--- config.mk ---
export PLATFORM = asap7
export DESIGN_NAME = store_retire_ctrl
export DESIGN_NICKNAME = d
export VERILOG_FILES = /design/src/rtl/store_retire_ctrl_pkg.sv /design/src/rtl/store_retire_ctrl_updown_counter.sv /design/src/rtl/store_retire_ctrl.sv
export SDC_FILE = /design/constraint.sdc
export NUM_CORES = 1
export LEC_CHECK = 0
export BUFFER_PORTS_ARGS = -buffer_cell BUFx2_ASAP7_75t_R
export CORE_ASPECT_RATIO = 0.75
export CORE_MARGIN = 1
export CORE_UTILIZATION = 52
export CORNER = BC
export CTS_BUF_LIST = BUFx8_ASAP7_75t_R
export CTS_CLUSTER_DIAMETER = 5
export CTS_CLUSTER_SIZE = 25
export DETAILED_ROUTE_END_ITERATION = 8
export PLACE_DENSITY = 0.86
export SYNTH_ARGS = -nofsm -noshare
export SYNTH_HDL_FRONTEND = slang
export SYNTH_HIERARCHICAL = 1
export SYNTH_MINIMUM_KEEP_SIZE = 0
export SYNTH_SLANG_ARGS = --single-unit
--- constraint.sdc ---
# times in ps, capacitances in fF
create_clock -name clock -period 253 [get_ports clock]
set_input_delay 50.6 -clock clock [delete_from_list [all_inputs] [get_ports clock]]
set_output_delay 50.6 -clock clock [all_outputs]
set_load 2 [all_outputs]
--- src/rtl/store_retire_ctrl_pkg.sv ---
// Shared types for the store retirement path: request payload, access size
// and the retire controller state encoding.
package store_retire_ctrl_pkg;

  localparam int XLEN = 32;

  typedef enum logic [1:0] {
    SIZE_BYTE   = 2'd0,
    SIZE_HALF   = 2'd1,
    SIZE_WORD   = 2'd2,
    SIZE_DOUBLE = 2'd3
  } MEM_SIZE;

  typedef struct packed {
    logic [XLEN-1:0] addr;
    logic [XLEN-1:0] data;
    MEM_SIZE         size;
  } STORE_REQ;

  typedef enum logic {
    SRC_IDLE = 1'b0,
    SRC_HOLD = 1'b1
  } SRC_STATE;

endpackage

--- src/rtl/store_retire_ctrl_updown_counter.sv ---
// Saturating up/down counter with at-max / at-zero flags; simultaneous
// increment and decrement cancel out.
module updown_counter #(
  parameter int MAX_VAL = 2,
  parameter int W       = $clog2(MAX_VAL + 1)
) (
  input  logic         clk,
  input  logic         rst_n,
  input  logic         inc_i,
  input  logic         dec_i,
  output logic [W-1:0] count_o,
  output logic         at_max_o,
  output logic         at_zero_o
);

  localparam logic [W-1:0] MAX_C = W'(MAX_VAL);

  logic [W-1:0] count_q, count_d;

  assign count_o   = count_q;
  assign at_max_o  = (count_q == MAX_C);
  assign at_zero_o = (count_q == '0);

  always_comb begin
    count_d = count_q;
    if (inc_i && !dec_i && !at_max_o) begin
      count_d = count_q + 1'b1;
    end else if (dec_i && !inc_i && !at_zero_o) begin
      count_d = count_q - 1'b1;
    end
  end

  // NOTE: state registers use non-blocking assignments so every flop samples
  // pre-edge values, independent of process evaluation order.
  always_ff @(posedge clk or negedge rst_n) begin
    if (!rst_n) count_q <= '0;
    else        count_q <= count_d;
  end

endmodule

--- src/rtl/store_retire_ctrl.sv ---
// Retires committed stores from the SQ head into the dcache: one holding
// register, valid/ready issue, and an outstanding-write limit fed back to the ROB.
module store_retire_ctrl
  import store_retire_ctrl_pkg::*;
#(
  parameter  int MAX_OUTSTANDING = 2,
  localparam int CNT_W           = $clog2(MAX_OUTSTANDING + 1)
) (
  input  logic             clock,
  input  logic             reset_n,
  input  logic             rob2sq_retire_en,
  input  logic             sq_head_valid,
  input  STORE_REQ         sq_head,
  output logic             sq_retire,
  output logic             dc_req_valid,
  output STORE_REQ         dc_req,
  input  logic             dc_req_ready,
  input  logic             dc_resp_valid,
  output logic             dcache_store_stall,
  output logic [CNT_W-1:0] outstanding_cnt,
  output logic             drained,
  output logic             err
);

  SRC_STATE state_q, state_d;
  STORE_REQ hold_q, hold_d;
  logic     err_q, err_d;
  logic     accept, issue, cnt_at_max, cnt_at_zero;

  updown_counter #(
    .MAX_VAL (MAX_OUTSTANDING),
    .W       (CNT_W)
  ) u_outstanding (
    .clk       (clock),
    .rst_n     (reset_n),
    .inc_i     (issue),
    .dec_i     (dc_resp_valid),
    .count_o   (outstanding_cnt),
    .at_max_o  (cnt_at_max),
    .at_zero_o (cnt_at_zero)
  );

  // Stall comes from registers only, so the ROB never sees a path from the dcache handshake.
  assign dcache_store_stall = (state_q == SRC_HOLD) | cnt_at_max;
  assign accept             = rob2sq_retire_en & ~dcache_store_stall;
  assign dc_req_valid       = (state_q == SRC_HOLD);
  assign dc_req             = hold_q;
  assign issue              = dc_req_valid & dc_req_ready;
  assign drained            = (state_q == SRC_IDLE) & cnt_at_zero;
  assign err                = err_q;

  // NOTE: every variable gets a default before any branch so no path leaves
  // it unassigned, which would otherwise infer a latch.
  always_comb begin
    state_d   = state_q;
    hold_d    = hold_q;
    sq_retire = 1'b0;
    err_d     = err_q;

    case (state_q)
      SRC_IDLE: begin
        if (accept && sq_head_valid) begin
          hold_d    = sq_head;
          sq_retire = 1'b1;
          state_d   = SRC_HOLD;
        end
      end
      SRC_HOLD: begin
        if (issue) state_d = SRC_IDLE;
      end
      default: state_d = SRC_IDLE;
    endcase

    // A response that coincides with an issue is legal even at zero.
    if ((accept && !sq_head_valid) || (dc_resp_valid && cnt_at_zero && !issue)) begin
      err_d = 1'b1;
    end
  end

  // NOTE: the holding register is reset too, so the payload reads as zero
  // after reset instead of carrying stale data from a discarded request.
  always_ff @(posedge clock or negedge reset_n) begin
    if (!reset_n) begin
      state_q <= SRC_IDLE;
      hold_q  <= '0;
      err_q   <= 1'b0;
    end else begin
      state_q <= state_d;
      hold_q  <= hold_d;
      err_q   <= err_d;
    end
  end

endmodule

==> metrics.cfg, run 1 <==
[timing]
fmax_mhz = 4260
rsz0062_at_grt = false
finalMaxSlewViolations = 0
finalCritPeriodShare_pct = 92.8
finalClockSkew_ps = 2.89
tns_ps = 0
setup_ws_ps = 18.3
final.min_clock_period_ps = 235
maxSlewHeadroom_pct = 59.3
whs_ps = 16.1
setup_viol = 0
hold_violations = 0
worstMarginPinSlew_ps = 130

[global_route]
gr-total-overflow = 0
first_global_vias = 3740
grt_pass1_wl_um = 1820
grt_max_degree = 70
track_usage_pct = 10.2

[synthesis]
synthArstFlopShare_pct = 100
synth-simple-area-share_pct = 18.2
synth_area_um2 = 48.6
synth-adder-area-share_pct = 0
synth_compound_area_share_pct = 13.3
synth_warnings = 33
synth-main-ff-cell = DFFASRHQNx1
synth_comb_area_leader = simple AND/OR/NAND/NOR gates
yosys.cell_types.count = 21
avgSynthCellArea_um2 = 0.145
syn_inst = 335
ys_seq_elements = 70
synth-seq-area-share_pct = 54.6
synth_xor_area_share_pct = 0.330

[clock_network]
root_buffer = BUFx8
cts.htree.levels = 3
cts_made_buffers = 9
clock_latency_ps = 40
cts-hold-fix-buffers = 0
cts_setup_buffers = 0
clk_path_buf_depth = 2
cts_tree = built
cts-resized-gates = 0
cts_sinks = 70
cts.clk_slew.worst_paths_ps = 12

[floorplan]
start_util_pct = 53.9
rows = 30
die_h_um = 10.4
coreArea_um2 = 90.1
die_w_um = 13.2
pin_count = 145
die_area_um2 = 136

[pwr]
peakVddDrop_uv = 8580
powerDensity_nw_per_um2 = 19000
finalPower_w = 0.00121
leakage_nw = 27.9

[setup_path]
start_kind = register
crit_fanout = 13
reg2reg_slack_ps = 38
critical_path_required_ps = 202
cp.arrival_ps = 184
worstSetupEndpointType = output pin
critical_path_class = register to output pin

[place]
routabilityCongestion = 0.531
port_buffers = 144
post-place-ws_ps = 48.3
dpl.hpwl_um = 810

[finish]
drive_gt1_share_pct = 33.6
finalNetCount = 602
diodes = 0
syn_to_final_growth_pct = 30.9

[routing]
post-route-drc-count = 0
vias = 4184
first_iter_violations = 140
ant_nets = 0
wl_um = 1150
avgViaCountPerCell = 7.07
first_pass_iters = 4
wl_per_cell_um = 1.94

[min_path]
min_path_type = primary input to async pin

[job]
max-cap-violations = 0

[outcome]
status = finished, final reports clean

-- placed cells by master, fill, tap and decap left out --
cell type / n
AND2x2: 3
OR3x1: 1
BUFx2: 144
OA21x2: 2
AND4x1: 1
DFFASRHQNx1: 70
AO21x1: 67
BUFx6f: 2
TIEHIx1: 70
INVx3: 2
AND2x4: 2
INVx1: 73
OR4x1: 2
XNOR2x2: 1
OA211x2: 2
BUFx3: 6
AND3x1: 1
BUFx8: 11
AND5x1: 65
NAND2x1: 1
AO221x1: 1
OR5x1: 1
INVx2: 4
-- logic make-up after synthesis --
kind of cell | Yosys count
compound gates | 72
xor+xnor | 1
buf+inv | 113
flops | 70
other cells | 2
simple gates | 77
-- final cells by class --
class	instances	area, um^2
clock buffers	11	1.92
clock inverters	2	0.117
fillers	460	26.5
inverters	77	3.46
multi-input cells	150	15.4
flip-flops and latches	70	26.5
well taps	60	1.75
tie cells	70	3.06
repair buffers	152	11.3
-- critical path, stage by stage, from the launching register on --
cell	delay [ps]
DFFASRHQNx1	52
INVx3	13
AND2x4	17
INVx1	27
NAND2x1	16
BUFx2	19
-- report_power, final --
part | switching (W) | internal (W)
combinational | 0.000213 | 0.000180
sequential | 0.0000267 | 0.000454
clock | 0.000138 | 0.000198
total | 0.000378 | 0.000833
-- metal layers --
layer	wire length [um]	global-route usage (%)
M2	415	25.7
M6	0	0
M3	478	16.5
M4	191	4.97
M5	61	3.78
M7	0	0
-- registers in the layout, indices dropped and copies added (netlist names) --
signal / cells
err: 1
u_outstanding/count_o: 2
dc_req_valid: 1
dc_req: 66
-- path summary, 6_finish.rpt --
| path | cells after the start | endpoint | start |
|---|---|---|---|
| setup / recovery | 5 | dcache_store_stall | u_outstanding/count_o[1] |
| hold / removal | 1 | dc_req[24] | reset_n |
| setup reg to reg | 6 | dc_req[21] | u_outstanding/count_o[1] |
| hold reg to reg | 2 | dc_req[0] | dc_req[0] |
| max in group asynchronous | 2 | dc_req[43] | reset_n |
| min in group clock | 3 | dc_req_valid | dc_req_ready |
-- synth_stat cells, drive strengths merged (2+ instances only) --
cell type  instances  share of area (%)
INV               77                7.1
DFFASRHQN         70                 55
AO21              67                 12
AND5              65                 16
BUF               36                6.3
AND2               5                1.1
OA211              2               0.48
OA21               2               0.42
OR4                2               0.42
TIEHI              2               0.18
-- stage by stage --
stage / cells / util [%] / area [um^2]
after floorplan: 403 / - / 51.5
after global placement: 579 / 68.3 / 61.5
after detailed placement: 579 / 68.3 / 61.5
after CTS: 592 / 70.6 / 63.6
after global routing: 592 / 70.6 / 63.6
final: 592 / 70.6 / 63.6
No activity file was read; power rests on OpenSTA's default activity.
==> run 2, diff against run 1 <==
CORE_UTILIZATION = 51   (was 52)
PLACE_DENSITY = 0.85   (was 0.86)
SYNTH_HIERARCHICAL = default   (was 1)
SYNTH_MINIMUM_KEEP_SIZE = default   (was 0)
==> run 2 against run 1 <==
  * Setup slack got worse by 5.8 ps
  * Sequential share of layout area rose by 1.2 points
  * Wire length shrank 15%
  * Critical endpoint is now sq_retire
  * Utilization fell by 0.23 points
  * First-iteration DRC count decreased by 39%
  * Critical path depth decreased by 1
  * Via count fell by 19%
  * Power up 6.7%
==> metrics.cfg, run 2 <==
[outcome]
status = finished, final reports clean

[timing]
maxSlewHeadroom_pct = 68.1  ; +8.8 points
whs_ps = 16.6  ; +0.502 ps
hold_violations = 0  ; unchanged
setup_ws_ps = 12.5  ; -5.82 ps
tns_ps = 0  ; unchanged
fmax_mhz = 4160  ; -2.4%
setup_viol = 0  ; unchanged
finalCritPeriodShare_pct = 95.1  ; +2.3 points
finalClockSkew_ps = 2.81  ; -0.0786 ps
worstMarginPinSlew_ps = 102  ; -28.3 ps
final.min_clock_period_ps = 241  ; +5.82 ps
finalMaxSlewViolations = 0  ; unchanged
rsz0062_at_grt = false

[routing]
drt-m2-wl_um = 321  ; -23%
post-route-drc-count = 0  ; unchanged
first_iter_violations = 86  ; -39%
avgViaCountPerCell = 5.76  ; -19%
vias = 3396  ; -19%
wl_per_cell_um = 1.65  ; -15%
wl_um = 975  ; -15%
first_pass_iters = 2  ; -2
ant_nets = 0  ; unchanged
m3_length_um = 426  ; -11%
m4_length_um = 178  ; -6.8%

[global_route]
gr-total-overflow = 0  ; unchanged
track_usage_pct = 9.27  ; -0.90 points
first_global_vias = 3312  ; -11%
grt_pass1_wl_um = 1540  ; -15%
grt_max_degree = 40  ; -43%

[finish]
drive_gt1_share_pct = 50.8  ; +17 points
largest_reg_flops = 66  ; unchanged
final_common_cell = BUFx2
final_cell_area_um2 = 61.8  ; -2.8%
finalNetCount = 598  ; -0.66%
diodes = 0  ; unchanged
final_cell_mix = BUFx2, INVx1, DFFASRHQNx1, TIEHIx1, AND2x2
syn_to_final_growth_pct = 35.5
final_core_util_pct = 70.3  ; -0.23 points

[pwr]
peakVddDrop_uv = 8580  ; about the same
leakage_nw = 29.3  ; +5.0%
powerDensity_nw_per_um2 = 20900  ; +9.7%

[synthesis]
ys_seq_elements = 70  ; unchanged
synth_area_um2 = 45.7  ; -6.0%
synth-seq-area-share_pct = 58.1  ; +3.5 points
yosys.cell_types.count = 21  ; unchanged
yosysTopAreaCell = DFFASRHQNx1
synth_warnings = 1  ; -97%
yosys-top-cells-area = DFFASRHQNx1, AND2x2, AO21x1
avgSynthCellArea_um2 = 0.147  ; +1.2%
syn_inst = 311  ; -7.2%
synth_common_cells = INVx1, DFFASRHQNx1, AND2x2
yosysMostFrequentCell = INVx1
synth-main-ff-cell = DFFASRHQNx1
synth.top_cell.area_share_pct = 58.1  ; +3.5 points
synthArstFlopShare_pct = 100  ; unchanged

[clock_network]
clk_path_buf_depth = 2  ; unchanged
cts.htree.levels = 3  ; unchanged
clock_latency_ps = 40  ; about the same
cts_tree = built
cts-hold-fix-buffers = 0  ; unchanged
cts_sinks = 70  ; unchanged
cts_setup_buffers = 0  ; unchanged
cts_made_buffers = 9  ; unchanged
cts.clk_slew.worst_paths_ps = 13  ; about the same
root_buffer = BUFx8
cts-resized-gates = 0  ; unchanged

[setup_path]
cp.arrival_ps = 190  ; +6 ps
critical_path_class = register to output pin
crit_fanout = 19  ; +6
worstSetupEndpointType = output pin
reg2reg_slack_ps = 39  ; about the same
critical_path_required_ps = 202  ; about the same
start_kind = register

[floorplan]
start_util_pct = 51.9  ; -2.0 points
coreArea_um2 = 87.9  ; -2.4%
rows = 30  ; unchanged
die_h_um = 10.2  ; -1.7%
die_area_um2 = 132  ; -3.5%
pin_count = 145  ; unchanged
die_w_um = 12.9  ; -1.8%

[place]
routabilityCongestion = 0.541  ; +1.8%
port_buffers = 144  ; unchanged
post-place-ws_ps = 49.3  ; +1.04 ps
placed_cell_area_um2 = 59.8  ; -2.9%
dpl.hpwl_um = 762  ; -6.0%

[job]
max-cap-violations = 0  ; unchanged

[min_path]
min_path_type = primary input to register

==> run 2: logic make-up (layout without fill, tap and decap cells) <==
family / after synthesis / in the layout / share of synthesized area (%)
buffers and inverters: 89 / 239 / 11.1
AND/OR/NAND/NOR: 76 / 76 / 14.6
AO/OA/AOI/OAI: 75 / 75 / 16.0
flip-flops: 70 / 70 / 58.1
other: 1 / 70 / 0.0958
==> run 2: worst paths after layout <==
kind	startpoint	end	cells after the start
max	u_outstanding.count_o[1]	sq_retire	4
min	dc_req_ready	dc_req_valid	2
max reg2reg	u_outstanding.count_o[1]	dc_req[52]	5
min reg2reg	dc_req_valid	dc_req_valid	1
max in group asynchronous	reset_n	dc_req[47]	2
min in group asynchronous	reset_n	dc_req[8]	1
==> run 2: area by class of cell <==
| class | instances | area [um^2] |
|---|---|---|
| tie | 70 | 3.06 |
| sequential | 70 | 26.5 |
| timing repair buffer | 150 | 11.1 |
| fill | 464 | 26.1 |
| inverter | 74 | 3.30 |
| tap | 60 | 1.75 |
| clock inverter | 5 | 0.321 |
| clock buffer | 10 | 1.75 |
| multi-input combinational | 151 | 14.0 |
==> run 2: power by group <==
| part | switching [W] | internal, W |
|---|---|---|
| logic | 0.000213 | 0.000252 |
| clock network | 0.000151 | 0.000186 |
| registers | 0.0000297 | 0.000460 |
| total | 0.000394 | 0.000898 |
==> run 2: worst max-delay path: stages, from the launching register on <==
cell and delay [ps]:
DFFASRHQNx1 60, INVx4 14, AO211x2 43, INVx2 11
BUFx2 18
==> run 2: routing by layer <==
metal  share of wire, %  track usage, %
M7                    0               0
M6                    0               0
M5                  5.0            3.19
M4                   18            6.45
M3                   44            16.7
M2                   33            19.8
==> run 2: per-stage QoR <==
| step | std cells | power [W] |
|---|---|---|
| after global placement | 575 | 0.000958 |
| after CTS | 590 | 0.00130 |
| after floorplan | 380 | 0.000815 |
| after global routing | 590 | 0.00133 |
| after detailed placement | 575 | 0.000965 |
| final | 590 | 0.00129 |
